**config.mk**
```make
export PLATFORM = ihp-sg13g2
export DESIGN_NAME = ram_port_arbiter
export DESIGN_NICKNAME = d
export VERILOG_FILES = /design/src/rtl/ram_arb_pkg.sv /design/src/rtl/ram_arb_starve_ctr.sv /design/src/rtl/ram_port_arbiter.sv
export SDC_FILE = /design/constraint.sdc
export NUM_CORES = 1
export LEC_CHECK = 0
export BUFFER_PORTS_ARGS = -buffer_cell sg13g2_buf_1
export CAP_MARGIN = 20
export CELL_PAD_IN_SITES_DETAIL_PLACEMENT = 0
export CELL_PAD_IN_SITES_GLOBAL_PLACEMENT = 2
export CORE_UTILIZATION = 30
export CTS_BUF_LIST = sg13g2_buf_4 sg13g2_buf_8
export CTS_CLUSTER_DIAMETER = 30
export DETAILED_ROUTE_END_ITERATION = 12
export PLACE_DENSITY_LB_ADDON = 0.12
export SYNTH_ARGS = -nofsm -noshare
export SYNTH_HDL_FRONTEND = slang
export SYNTH_SLANG_ARGS = --single-unit
export TNS_END_PERCENT = 10
```
**constraint.sdc**
```tcl
create_clock -name clk -period 1.5 [get_ports clk]
set_input_delay 0.225 -clock clk [delete_from_list [all_inputs] [get_ports clk]]
set_output_delay 0.225 -clock clk [all_outputs]
set_load 0.02 [all_outputs]
```
**src/rtl/ram_arb_pkg.sv**
```systemverilog
// Purpose : shared types and constants for the data-RAM port arbiter.
// Latency : n/a (types only).
// Backpr. : n/a.
// Contents: slot-state enum, owner encoding, default bus widths,
//           starvation-counter width, owner-to-slot helper.
package ram_arb_pkg;

  localparam int ADDR_W_DEF = 7;
  localparam int DATA_W_DEF = 8;
  localparam int WAIT_CNT_W = 4;

  // What the RAM is doing in the current cycle.
  typedef enum logic [1:0] {
    IDLE      = 2'd0,
    CPU_SLOT  = 2'd1,
    HOST_SLOT = 2'd2
  } state_t;

  typedef enum logic {
    OWN_CPU  = 1'b0,
    OWN_HOST = 1'b1
  } owner_t;

  function automatic state_t slot_of(input owner_t own);
    return (own == OWN_HOST) ? HOST_SLOT : CPU_SLOT;
  endfunction

endpackage

```
**src/rtl/ram_arb_starve_ctr.sv**
```systemverilog
// Purpose : counts consecutive cycles the host loses contention; raises
//           force_host once the count reaches HOST_MAX_WAIT.
// Latency : force_host is a registered-count compare, valid every cycle.
// Backpr. : none; tracks host_req/host_gnt only.
// Ports   : clk, reset (async, active-high), host_req, host_gnt in;
//           force_host out.
module ram_arb_starve_ctr
  import ram_arb_pkg::*;
#(
  parameter int HOST_MAX_WAIT = 4
) (
  input  logic clk,
  input  logic reset,
  input  logic host_req,
  input  logic host_gnt,
  output logic force_host
);

  localparam logic [WAIT_CNT_W-1:0] MAX_WAIT = WAIT_CNT_W'(HOST_MAX_WAIT);

  logic [WAIT_CNT_W-1:0] wait_cnt;

  // Any host transfer or a withdrawn request restarts the wait window;
  // otherwise count losses, holding at the limit until the host wins.
  always_ff @(posedge clk or posedge reset) begin
    if (reset) begin
      wait_cnt <= '0;
    end else if (!host_req || host_gnt) begin
      wait_cnt <= '0;
    end else if (wait_cnt != MAX_WAIT) begin
      wait_cnt <= wait_cnt + WAIT_CNT_W'(1);
    end
  end

  assign force_host = (wait_cnt == MAX_WAIT);

endmodule

```
**src/rtl/ram_port_arbiter.sv**
```systemverilog
// Purpose : shares the single-port data RAM between the CPU and host ports,
//           CPU priority with a bounded wait for the host.
// Latency : gnt combinational; RAM slot 1 cycle after gnt; rvalid 2 cycles
//           after gnt.
// Backpr. : requester holds its bundle until gnt; 1 access/cycle total.
// Ports   : cpu_* / host_* request bundles and gnt/rvalid/rdata responses;
//           ram_en/ram_addr/ram_data/ram_q to the RAM instance.
// Option  : RAM_PORT_ARBITER_STATS_EN adds conflict_cnt[7:0] (saturating
//           count of cycles with both requests high).
module ram_port_arbiter
  import ram_arb_pkg::*;
#(
  parameter int ADDR_W        = ADDR_W_DEF,
  parameter int DATA_W        = DATA_W_DEF,
  parameter int HOST_MAX_WAIT = 4
) (
  input  logic              clk,
  input  logic              reset,
  input  logic              cpu_req,
  input  logic              cpu_we,
  input  logic [ADDR_W-1:0] cpu_addr,
  input  logic [DATA_W-1:0] cpu_wdata,
  output logic              cpu_gnt,
  output logic              cpu_rvalid,
  output logic [DATA_W-1:0] cpu_rdata,
  input  logic              host_req,
  input  logic              host_we,
  input  logic [ADDR_W-1:0] host_addr,
  input  logic [DATA_W-1:0] host_wdata,
  output logic              host_gnt,
  output logic              host_rvalid,
  output logic [DATA_W-1:0] host_rdata,
  output logic              ram_en,
  output logic [ADDR_W-1:0] ram_addr,
  output logic [DATA_W-1:0] ram_data,
  input  logic [DATA_W-1:0] ram_q
`ifdef RAM_PORT_ARBITER_STATS_EN
  ,
  output logic [7:0]        conflict_cnt
`endif
);

  state_t            state, state_nxt;
  logic [ADDR_W-1:0] lat_addr;
  logic [DATA_W-1:0] lat_wdata;
  logic              lat_we;
  logic              force_host;
  logic              cpu_rd_slot, host_rd_slot;
  logic [DATA_W-1:0] cpu_rdata_q, host_rdata_q;

  ram_arb_starve_ctr #(
    .HOST_MAX_WAIT(HOST_MAX_WAIT)
  ) u_starve (
    .clk       (clk),
    .reset     (reset),
    .host_req  (host_req),
    .host_gnt  (host_gnt),
    .force_host(force_host)
  );

  // Grants: CPU wins contention unless the host has waited its limit.
  always_comb begin
    cpu_gnt  = 1'b0;
    host_gnt = 1'b0;
    if (!reset) begin
      if (cpu_req && host_req) begin
        if (force_host) host_gnt = 1'b1;
        else            cpu_gnt  = 1'b1;
      end else begin
        cpu_gnt  = cpu_req;
        host_gnt = host_req;
      end
    end
  end

  // State register plus latch of the committed access. The latch is only
  // loaded on a transfer, so ram_addr/ram_data hold while idle.
  always_ff @(posedge clk or posedge reset) begin
    if (reset) begin
      state     <= IDLE;
      lat_addr  <= '0;
      lat_wdata <= '0;
      lat_we    <= 1'b0;
    end else begin
      state <= state_nxt;
      if (cpu_gnt) begin
        lat_addr  <= cpu_addr;
        lat_wdata <= cpu_wdata;
        lat_we    <= cpu_we;
      end else if (host_gnt) begin
        lat_addr  <= host_addr;
        lat_wdata <= host_wdata;
        lat_we    <= host_we;
      end
    end
  end

  always_comb begin
    state_nxt = IDLE;
    if (cpu_gnt)       state_nxt = slot_of(OWN_CPU);
    else if (host_gnt) state_nxt = slot_of(OWN_HOST);
  end

  always_comb begin
    ram_en       = 1'b0;
    cpu_rd_slot  = 1'b0;
    host_rd_slot = 1'b0;
    case (state)
      CPU_SLOT: begin
        ram_en      = lat_we;
        cpu_rd_slot = !lat_we;
      end
      HOST_SLOT: begin
        ram_en       = lat_we;
        host_rd_slot = !lat_we;
      end
      default: ;
    endcase
  end

  assign ram_addr = lat_addr;
  assign ram_data = lat_wdata;

  // ram_q is valid the cycle after the read slot; pass it straight through
  // while rvalid is high and keep a copy so rdata holds afterwards.
  always_ff @(posedge clk or posedge reset) begin
    if (reset) begin
      cpu_rvalid   <= 1'b0;
      host_rvalid  <= 1'b0;
      cpu_rdata_q  <= '0;
      host_rdata_q <= '0;
    end else begin
      cpu_rvalid  <= cpu_rd_slot;
      host_rvalid <= host_rd_slot;
      if (cpu_rvalid)  cpu_rdata_q  <= ram_q;
      if (host_rvalid) host_rdata_q <= ram_q;
    end
  end

  assign cpu_rdata  = cpu_rvalid  ? ram_q : cpu_rdata_q;
  assign host_rdata = host_rvalid ? ram_q : host_rdata_q;

`ifdef RAM_PORT_ARBITER_STATS_EN
  always_ff @(posedge clk or posedge reset) begin
    if (reset) begin
      conflict_cnt <= '0;
    end else if (cpu_req && host_req && conflict_cnt != 8'hFF) begin
      conflict_cnt <= conflict_cnt + 8'd1;
    end
  end
`endif

endmodule

```
==> impl_metrics.csv, run 1 <==
group,metric,value,unit
detailed_routing,wl_per_cell,27.0,um
detailed_routing,wl_metal3,2980,um
floorplan,taps,0,
floorplan,die_area,19600,um2
worst_setup_path,startpoint_type,"register",
placed_design,port_buffers,79,
detailed_routing,ant_nets,0,
yosys,synth_warnings,1,
cells_and_area,syn_to_final_growth,21.1,%
sta,final-hold-violation-count,0,
yosys,synth_compound_area_share,15.6,%
cells_and_area,fillers,702,
yosys,synth_comb_area_leader,"compound AO/OA/AOI/OAI gates",
sta,max_freq,795,MHz
cells_and_area,num_antenna_cells,0,
sta,drv_fanout,0,
yosys,yosys-top-cells-count,"dfrbpq_1 (40), o21ai_1 (34), a22oi_1 (16), and2_1 (16), mux2_1 (16)",
floorplan,die_width,140,um
worst_setup_path,cp_max_fo,5,
clock_network,clock_latency,230,ps
yosys,syn_inst,161,
grt,grt_pass1_wl,10700,um
yosys,synth_area_leaders,"dfrbpq_1 (59%), o21ai_1 (9.3%), mux2_1 (8.8%)",
sta,tightest_slew,261,ps
cells_and_area,fin_nets,305,
cells_and_area,final_util,37.4,%
detailed_routing,first_iter_violations,85,
worst_setup_path,worst_ep_required_time,1270,ps
sta,rsz0062_at_grt,"false",
clock_network,cts_setup_buffers,0,
clock_network,clockRootBuffer,"buf_4",
yosys,synth_mux_area_share,8.79,%
yosys,yosysMostFrequentCell,"dfrbpq_1",
sta,slew_violations,0,
worst_setup_path,critPathKind,"register to output pin",
clock_network,cts_sinks,40,
worst_setup_path,crit_chain,"nor3_2 > and3_1 > nor2_1 > buf_1",
clock_network,cts-hold-fix-buffers,0,
detailed_routing,wl_metal2,4010,um
clock_network,htreeDepth,3,
yosys,synth-xor-area-share,0.879,%
detailed_routing,drc,0,
sta,period_share,83.9,%
sta,period_needed,1260,ps
min_path,min_path_type,"primary input to register",
yosys,synth-seq-area-share,59.4,%
yosys,synth_top_area_share,59.4,%
floorplan,dieHeight,140,um
floorplan,fp-row-count,27,
yosys,synth-simple-area-share,9.67,%
sta,finalClockSkew,7.92,ps
sta,maxSlewHeadroom,89.6,%
clock_network,cts_inserted_buffers,9,
grt,antenna_found_initial,0,
sta,finalSetupViolCount,0,
detailed_routing,dr.pass1.iters,4,
detailed_routing,dr_wl_metal4,13,um
clock_network,cts_tree,"done",
cells_and_area,final_cells,259,
yosys,netlist_area,3300,um2
clock_network,ctsResizeCount,0,
worst_setup_path,endpoint_kind,"output pin",
placed_design,place_inst,250,
cells_and_area,ff_latch_area,1960,um2
clock_network,path_clk_slew,50,ps
cells_and_area,multiInputGateArea,1150,um2
cells_and_area,layout-drive-gt1-share,5.79,%
grt,grt.total_usage,5.03,%
detailed_routing,vias,1438,
worst_setup_path,slowest_delay,230,ps
grt,grt_max_degree,9,
yosys,synthFlopType,"dfrbpq_1",
floorplan,pin_count,80,
placed_design,place_congestion,0.496,
job,drv_cap,0,
power,total_leakage_power,0.430,uW
grt,grt_overflow_total,0,
floorplan,start_util,30.9,%
yosys,syn_avg_cell_area,20.5,um2
yosys,synth_area_leader_cell,"dfrbpq_1",
yosys,syn-num-nets,205,
placed_design,dpl.hpwl,5820,um
power,ir_drop,0.00804,V
yosys,synth_cell_type_count,24,
yosys,synth_seq_cells,40,
detailed_routing,drt-total-wl,7010,um
outcome,status,"complete, no violations",
grt,grt_pass1_vias,1563,
sta,tns,0,ps
detailed_routing,via_per_inst,5.55,
power,pwr_density_cell,655,nW/um2
clock_network,clockBufferDepth,2,
worst_setup_path,arrival,1030,ps
worst_setup_path,critical_path.slowest_cell,"dfrbpq_1",
floorplan,core_area,10700,um2
## where the power goes
part           switching, uW  internal, uW
clock                    225           220
sequential              44.1          1680
combinational            270           181
total                    539          2080
## worst max-delay path: cells and delay by family (launching register included)
kind / cells / cell delay [ps]
and+or+nand+nor: 3 / 440
DFF: 1 / 230
buffers and inverters: 1 / 130
## layout make-up
cell class,count,area share (%)
clock buffer,9,3.27
inverter,3,0.454
multi-input combinational,106,28.9
sequential,40,49.0
timing repair buffer,101,18.4
## per-layer routing
metal / share of wire [%] / track usage [%] / up-vias
Metal5: 0 / 0 / -
Metal4: 0.19 / 0 / 0
Metal3: 42 / 7.56 / 6
Metal2: 57 / 13.2 / 629
Metal1: - / - / 803
## registers in the layout, summed over array words and instances, names as in the netlist
register           count
cpu_rdata_q            8
cpu_rvalid             1
host_rdata_q           8
host_rvalid            1
lat_we                 1
ram_addr               7
ram_data               8
state                  2
u_starve.wait_cnt      4
## cell families after synthesis
kind of cell | Yosys count
AO/OA/AOI/OAI | 53
XOR/XNOR | 2
buffers and inverters | 15
flip-flops | 40
multiplexers | 16
AND/OR/NAND/NOR | 35
## path summary, 6_finish.rpt
path	start	slack, ps	to	depth (start not counted)
worst max-delay path	u_starve.wait_cnt[0]	240	cpu_gnt	4
worst min-delay path	host_wdata[7]	170	ram_data[7]	3
worst max register to register	u_starve.wait_cnt[0]	350	ram_data[4]	5
worst min register to register	state[1]	290	host_rvalid	2
max in group asynchronous	reset	680	cpu_rvalid	4
min in group asynchronous	reset	290	u_starve.wait_cnt[0]	2
## cell usage in the layout, fill, tap and decap left out, drive strengths merged
cell type / instances
nor3: 3
dfrbpq: 40
nand3: 2
nand2: 4
buf: 110
o21ai: 34
nor2: 5
xnor2: 1
nor2b: 1
and3: 1
a21oi: 2
mux2: 16
a22oi: 16
and2: 16
nand2b: 3
a221oi: 1
inv: 3
xor2: 1
## per-stage QoR
step / setup WS, ps / total power [uW] / cell area (um2) / hold slack (ps)
floorplan: 220 / 2020 / 3300 / 257
global placement: 328 / 2200 / 3870 / 278
detailed placement: 354 / 2200 / 3870 / 279
CTS: 233 / 2650 / 4000 / 155
global route: 139 / 2740 / 4000 / 155
finish: 241 / 2620 / 4000 / 171
(Power assumes the default switching activity.)
==> run 2, diff against run 1 <==
--- a/config.mk
+++ b/config.mk
@@ -9,7 +9,7 @@
 export CAP_MARGIN = 20
 export CELL_PAD_IN_SITES_DETAIL_PLACEMENT = 0
 export CELL_PAD_IN_SITES_GLOBAL_PLACEMENT = 2
-export CORE_UTILIZATION = 30
+export CORE_UTILIZATION = 33
 export CTS_BUF_LIST = sg13g2_buf_4 sg13g2_buf_8
 export CTS_CLUSTER_DIAMETER = 30
 export DETAILED_ROUTE_END_ITERATION = 12
==> constraint.sdc (replaced) <==
create_clock -name clk -period 1.25 [get_ports clk]
set_input_delay 0.1875 -clock clk [delete_from_list [all_inputs] [get_ports clk]]
set_output_delay 0.1875 -clock clk [all_outputs]
set_load 0.02 [all_outputs]
==> run 2 against run 1 <==
Die area down 6.9%; worst hold slack worse by 39 ps; clock skew down 4.6 ps; power up 21%; combinational power up 23%; cell area up 1.5%; final cell count up 2.3%; non-clock buffer count up 6; first-iteration DRC count down 27%; core utilization up 4.1 points; routed wire length up 5.7%; critical endpoint unchanged; highest routed layer unchanged.
==> impl_metrics.csv, run 2 (synthesized netlist as in run 1, its figures left out) <==
group,metric,value,unit
detailed_routing,drt-total-wl,7400,um
worst_setup_path,critPathBufInv,1,
sta,period_share,93.8,%
clock_network,clockRootBuffer,"buf_4",
power,netSwitchingPower,662,uW
detailed_routing,wl_per_cell,27.9,um
clock_network,cts_sinks,40,
grt,busiest_layer,"Metal2",
clock_network,cts_tree,"done",
cells_and_area,fin_nets,311,
placed_design,port_buffers,79,
grt,grt_overflow_total,0,
cells_and_area,layout-drive-gt1-share,6.79,%
floorplan,dieHeight,135,um
worst_setup_path,arrival,980,ps
grt,grt.total_usage,5.81,%
sta,finalSetupViolCount,0,
floorplan,pin_count,80,
floorplan,die_width,135,um
cells_and_area,final_cell_mix,"buf_1 (105), dfrbpq_1 (38), o21ai_1 (34)",
worst_setup_path,cp.depth,4,
grt,antenna_found_initial,0,
floorplan,core_area,9770,um2
sta,finalClockSkew,3.32,ps
sta,tightest_slew,241,ps
grt,grtUsagemetal3,8.00,%
cells_and_area,fillers,635,
clock_network,clock_latency,230,ps
cells_and_area,multiInputGateArea,1150,um2
detailed_routing,wl_metal2,4370,um
worst_setup_path,worst_ep_required_time,1060,ps
grt,grt_max_degree,9,
clock_network,cts-hold-fix-buffers,0,
min_path,min_path_cells,3,
power,pwr_density_cell,780,nW/um2
worst_setup_path,endpoint_kind,"output pin",
power,sequentialPowerShare,65.5,%
detailed_routing,drc,0,
worst_setup_path,startpoint_type,"register",
detailed_routing,dr_wl_metal4,106,um
grt,grt_pass1_wl,11100,um
clock_network,path_clk_slew,40,ps
placed_design,place_congestion,0.510,
worst_setup_path,cp_max_fo,5,
sta,rsz0062_at_grt,"true",
power,p_int,2500,uW
floorplan,die_area,18200,um2
sta,slew_violations,0,
sta,period_needed,1170,ps
grt,grtUsagemetal4,0,%
detailed_routing,vias,1508,
clock_network,htreeDepth,3,
clock_network,cts_inserted_buffers,9,
detailed_routing,wl_metal3,2920,um
power,ir_drop,0.00411,V
sta,timing.hold.ws,132,ps
sta,max_freq,853,MHz
detailed_routing,first_iter_violations,62,
power,p_comb_share,17.5,%
worst_setup_path,cp_top_family,"simple AND/OR/NAND/NOR gates",
sta,final-hold-violation-count,0,
power,total_leakage_power,0.370,uW
cells_and_area,num_antenna_cells,0,
power,clock_power_share,17.0,%
placed_design,dpl.hpwl,6140,um
min_path,min_path_type,"primary input to register",
clock_network,clockBufferDepth,2,
detailed_routing,ant_nets,0,
power,total_power,3170,uW
sta,maxSlewHeadroom,90.4,%
worst_setup_path,slowest_delay,230,ps
floorplan,start_util,33.8,%
worst_setup_path,critical_path.slowest_cell,"dfrbpq_1",
worst_setup_path,r2r.worst_path.cells,6,
cells_and_area,syn_to_final_growth,23.0,%
grt,grt_pass1_vias,1589,
sta,tns,0,ps
floorplan,taps,0,
detailed_routing,dr.pass1.iters,4,
job,drv_cap,0,
cells_and_area,ff_latch_area,1960,um2
detailed_routing,via_per_inst,5.69,
worst_setup_path,critPathKind,"register to output pin",
cells_and_area,layout_commonest_cell,"buf_1",
sta,drv_fanout,0,
power,p_sw_share,20.9,%
worst_setup_path,crit_chain,"nor3_2 > and3_2 > nor2_1 > buf_1",
outcome,status,"complete, no violations",
floorplan,fp-row-count,26,
grt,gr-usage-metal2,16.2,%
==> run 2: per-stage QoR <==
step	area [um2]	setup WS, ps	instances	utilization (%)
3_5_place_dp	3910	148	254	40.0
2_1_floorplan	3300	44.5	161	-
3_3_place_gp	3910	193	254	40.0
5_1_grt	4060	-19.4	265	41.6
4_1_cts	4040	36.1	263	41.4
6_report	4060	78.0	265	41.6
==> run 2: path summary, 6_finish.rpt <==
kind | startpoint | to | slack, ps
worst min register to register | lat_we | cpu_rvalid | 280
max in group asynchronous | reset | host_rdata_q[6] | 440
worst max-delay path | u_starve.wait_cnt[0] | cpu_gnt | 80
min in group asynchronous | reset | ram_addr[2] | 230
worst max register to register | u_starve.wait_cnt[0] | ram_addr[5] | 160
worst min-delay path | host_wdata[1] | ram_data[1] | 130
==> run 2: what timing repair did <==
| item | 4_1_cts | 5_1_grt |
|---|---|---|
| resized for setup | 0 | 4 |
| setup buffers | 0 | 2 |
| setup endpoints to repair | 0 | 6 |
==> run 2: worst register-to-register path, stage delays in order (launching register included) <==
cell	delay, ps
dfrbpq_1	230
nor3_2	160
buf_1	110
nand3_1	120
buf_1	180
a22oi_1	130
o21ai_1	60
==> run 2: layout make-up <==
cell class | instances | area share [%]
multi-input combinational | 106 | 28.4
clock buffer | 9 | 3.22
inverter | 3 | 0.447
sequential | 40 | 48.3
timing repair buffer | 107 | 19.6
==> run 2: layer usage <==
| layer | part of all wire (%) | vias up |
|---|---|---|
| Metal3 | 39 | 25 |
| Metal1 | - | 822 |
| Metal4 | 1.4 | 0 |
| Metal5 | 0 | - |
| Metal2 | 59 | 661 |
==> run 2: power by group through the flow <==
| stage | combinational (uW) | clock, uW | sequential [uW] |
|---|---|---|---|
| after floorplan | 309 | 0 | 2110 |
| after global placement | 555 | 0 | 2090 |
| after detailed placement | 562 | 0 | 2090 |
| after CTS | 565 | 568 | 2070 |
| after global routing | 615 | 619 | 2090 |
| final | 555 | 538 | 2070 |
==> run 3, diff against run 2 <==
--- a/config.mk
+++ b/config.mk
@@ -5,11 +5,12 @@
 export SDC_FILE = /design/constraint.sdc
 export NUM_CORES = 1
 export LEC_CHECK = 0
+export ABC_AREA = 1
 export BUFFER_PORTS_ARGS = -buffer_cell sg13g2_buf_1
 export CAP_MARGIN = 20
 export CELL_PAD_IN_SITES_DETAIL_PLACEMENT = 0
 export CELL_PAD_IN_SITES_GLOBAL_PLACEMENT = 2
-export CORE_UTILIZATION = 33
+export CORE_UTILIZATION = 32
 export CTS_BUF_LIST = sg13g2_buf_4 sg13g2_buf_8
 export CTS_CLUSTER_DIAMETER = 30
 export DETAILED_ROUTE_END_ITERATION = 12
==> run 3 against run 2 <==
Sequential share of layout area shrank 2.0 points; first-iteration DRC count decreased by 24%; via count decreased by 0.20%; maximum frequency rose by 1.2%; clock power down 2%; core utilization decreased by 1.6 points; register-to-register slack better by 30 ps.
==> impl_metrics.csv, run 3 <==
group,metric,value,unit
sta,final-hold-violation-count,0,
yosys,synth-xor-area-share,0.833,%
clock_network,clockRootBuffer,"buf_4",
sta,maxSlewHeadroom,89.4,%
outcome,status,"complete, no violations",
yosys,synth_mux_area_share,8.33,%
power,p_sw_share,20.6,%
worst_setup_path,cpMostUsedCell,"buf_1",
yosys,synth-simple-area-share,23.9,%
cells_and_area,syn_to_final_growth,21.5,%
floorplan,taps,0,
worst_setup_path,cp_top_family,"flip-flops",
clock_network,htreeDepth,3,
detailed_routing,dr.pass1.iters,4,
yosys,synth_cell_type_count,20,
clock_network,ctsResizeCount,0,
power,p_int,2500,uW
detailed_routing,ant_nets,0,
yosys,synth_compound_area_share,1.15,%
power,clock_power_share,16.8,%
grt,grt_pass1_vias,1775,
placed_design,dpl.hpwl,5880,um
clock_network,cts_sinks,40,
clock_network,clock_latency,220,ps
job,drv_cap,0,
clock_network,path_clk_slew,40,ps
yosys,yosysMostFrequentCell,"nand2_1",
detailed_routing,wl_per_cell,22.7,um
floorplan,fp-row-count,27,
cells_and_area,final_cell_mix,"buf_1 (100), nand2_1 (43), dfrbpq_1 (39)",
yosys,synth_top_area_share,56.3,%
detailed_routing,vias,1505,
grt,grt_overflow_total,0,
worst_setup_path,endpoint_kind,"output pin",
yosys,yosys-top-cells-count,"nand2_1 (43), dfrbpq_1 (40), inv_1 (36)",
min_path,min_path_type,"primary input to register",
detailed_routing,first_iter_violations,47,
yosys,synth_area_leaders,"dfrbpq_1 (56%), nand2_1 (9.0%), nand3_1 (8.6%)",
worst_setup_path,arrival,970,ps
power,total_leakage_power,0.405,uW
worst_setup_path,cp_max_fo,8,
grt,antenna_found_initial,0,
cells_and_area,num_antenna_cells,0,
grt,grt_pass1_wl,11000,um
yosys,synthFlopType,"dfrbpq_1",
sta,drv_fanout,0,
cells_and_area,fin_nets,355,
placed_design,port_buffers,79,
sta,tightest_slew,265,ps
floorplan,die_width,139,um
yosys,syn_avg_cell_area,16.6,um2
yosys,synth_comb_area_leader,"simple AND/OR/NAND/NOR gates",
sta,finalClockSkew,3.17,ps
clock_network,cts_setup_buffers,0,
worst_setup_path,critPathKind,"register to output pin",
power,pwr_density_cell,744,nW/um2
clock_network,cts_inserted_buffers,9,
clock_network,cts-hold-fix-buffers,0,
grt,grt.total_usage,5.18,%
worst_setup_path,critPathBufInv,2,
placed_design,place_congestion,0.531,
floorplan,dieHeight,139,um
power,p_comb_share,17.5,%
sta,finalSetupViolCount,0,
sta,rsz0062_at_grt,"false",
sta,period_share,92.6,%
sta,max_freq,864,MHz
floorplan,core_area,10600,um2
power,sequentialPowerShare,65.7,%
yosys,synth_seq_cells,40,
sta,slew_violations,0,
yosys,synth_area_leader_cell,"dfrbpq_1",
cells_and_area,final_util,40.0,%
detailed_routing,drt-total-wl,7010,um
floorplan,start_util,32.9,%
worst_setup_path,crit_chain,"buf_1 > mux2_1 > buf_1",
cells_and_area,layout_commonest_cell,"buf_1",
yosys,synth_warnings,1,
worst_setup_path,worst_ep_required_time,1060,ps
power,ir_drop,0.00622,V
clock_network,clockBufferDepth,2,
yosys,synth-seq-area-share,56.3,%
clock_network,cts_tree,"done",
grt,grt_max_degree,9,
yosys,syn_inst,210,
yosys,syn-num-nets,254,
detailed_routing,via_per_inst,4.87,
sta,tns,0,ps
detailed_routing,drc,0,
yosys,netlist_area,3480,um2
worst_setup_path,critical_path.slowest_cell,"dfrbpq_1",
power,netSwitchingPower,647,uW
floorplan,die_area,19400,um2
sta,period_needed,1160,ps
worst_setup_path,slowest_delay,310,ps
worst_setup_path,startpoint_type,"register",
cells_and_area,layout-drive-gt1-share,8.41,%
floorplan,pin_count,80,
run 3: cell types whose count changed after synthesis, sizes merged, moves of 2 or more:
| cell | before | now |
|---|---|---|
| a22oi | 16 | 0 |
| inv | 3 | 39 |
| o21ai | 34 | 2 |
| buf | 12 | 10 |
| nand3 | 2 | 33 |
| and2 | 16 | 0 |
| nor3 | 3 | 0 |
| nand2 | 4 | 53 |
| nor2 | 5 | 9 |
run 3: logic make-up after synthesis:
logic type,count (synthesis)
AND/OR/NAND/NOR,99
buffers and inverters,49
flip-flops,40
multiplexers,16
AO/OA/AOI/OAI,4
XOR/XNOR,2
run 3: power by group through the flow:
stage | registers [uW] | logic [uW] | clock network (uW)
after floorplan | 2110 | 325 | 0
after global placement | 2080 | 570 | 0
after detailed placement | 2090 | 567 | 0
after CTS | 2070 | 570 | 551
after global routing | 2080 | 616 | 603
final | 2070 | 550 | 529
run 3: final timing paths:
kind	end	slack, ps	cells after the start	start
worst max-delay path	host_rdata[0]	90	3	host_rvalid
worst min-delay path	host_rdata_q[1]	180	2	ram_q[1]
worst max register to register	ram_data[7]	190	7	u_starve.wait_cnt[0]
worst min register to register	host_rvalid	280	1	lat_we
max in group asynchronous	cpu_rvalid	500	4	reset
min in group asynchronous	host_rdata_q[0]	230	2	reset
run 3: cell type report:
cell class | count | area (um2)
clock buffer | 9 | 131
fill | 709 | 6350
inverter | 39 | 221
multi-input combinational | 121 | 1190
sequential | 40 | 1960
timing repair buffer | 100 | 726
run 3: layer usage:
| metal | track usage (%) | vias to the layer above | routed length [um] |
|---|---|---|---|
| Metal5 | 0 | - | 0 |
| Metal4 | 0 | 0 | 0 |
| Metal3 | 8.81 | 0 | 3380 |
| Metal2 | 12.3 | 625 | 3630 |
| Metal1 | - | 880 | - |
run 3: through the flow:
| stage | cell area, um2 | hold slack (ps) | setup slack (ps) | std cells | power, uW |
|---|---|---|---|---|---|
| floorplan | 3480 | 257 | 121 | 210 | 2430 |
| global placement | 4100 | 274 | 165 | 300 | 2650 |
| detailed placement | 4100 | 278 | 146 | 300 | 2660 |
| CTS | 4230 | 168 | 62.6 | 309 | 3190 |
| global route | 4230 | 169 | 8.31 | 309 | 3300 |
| finish | 4230 | 181 | 92.1 | 309 | 3150 |
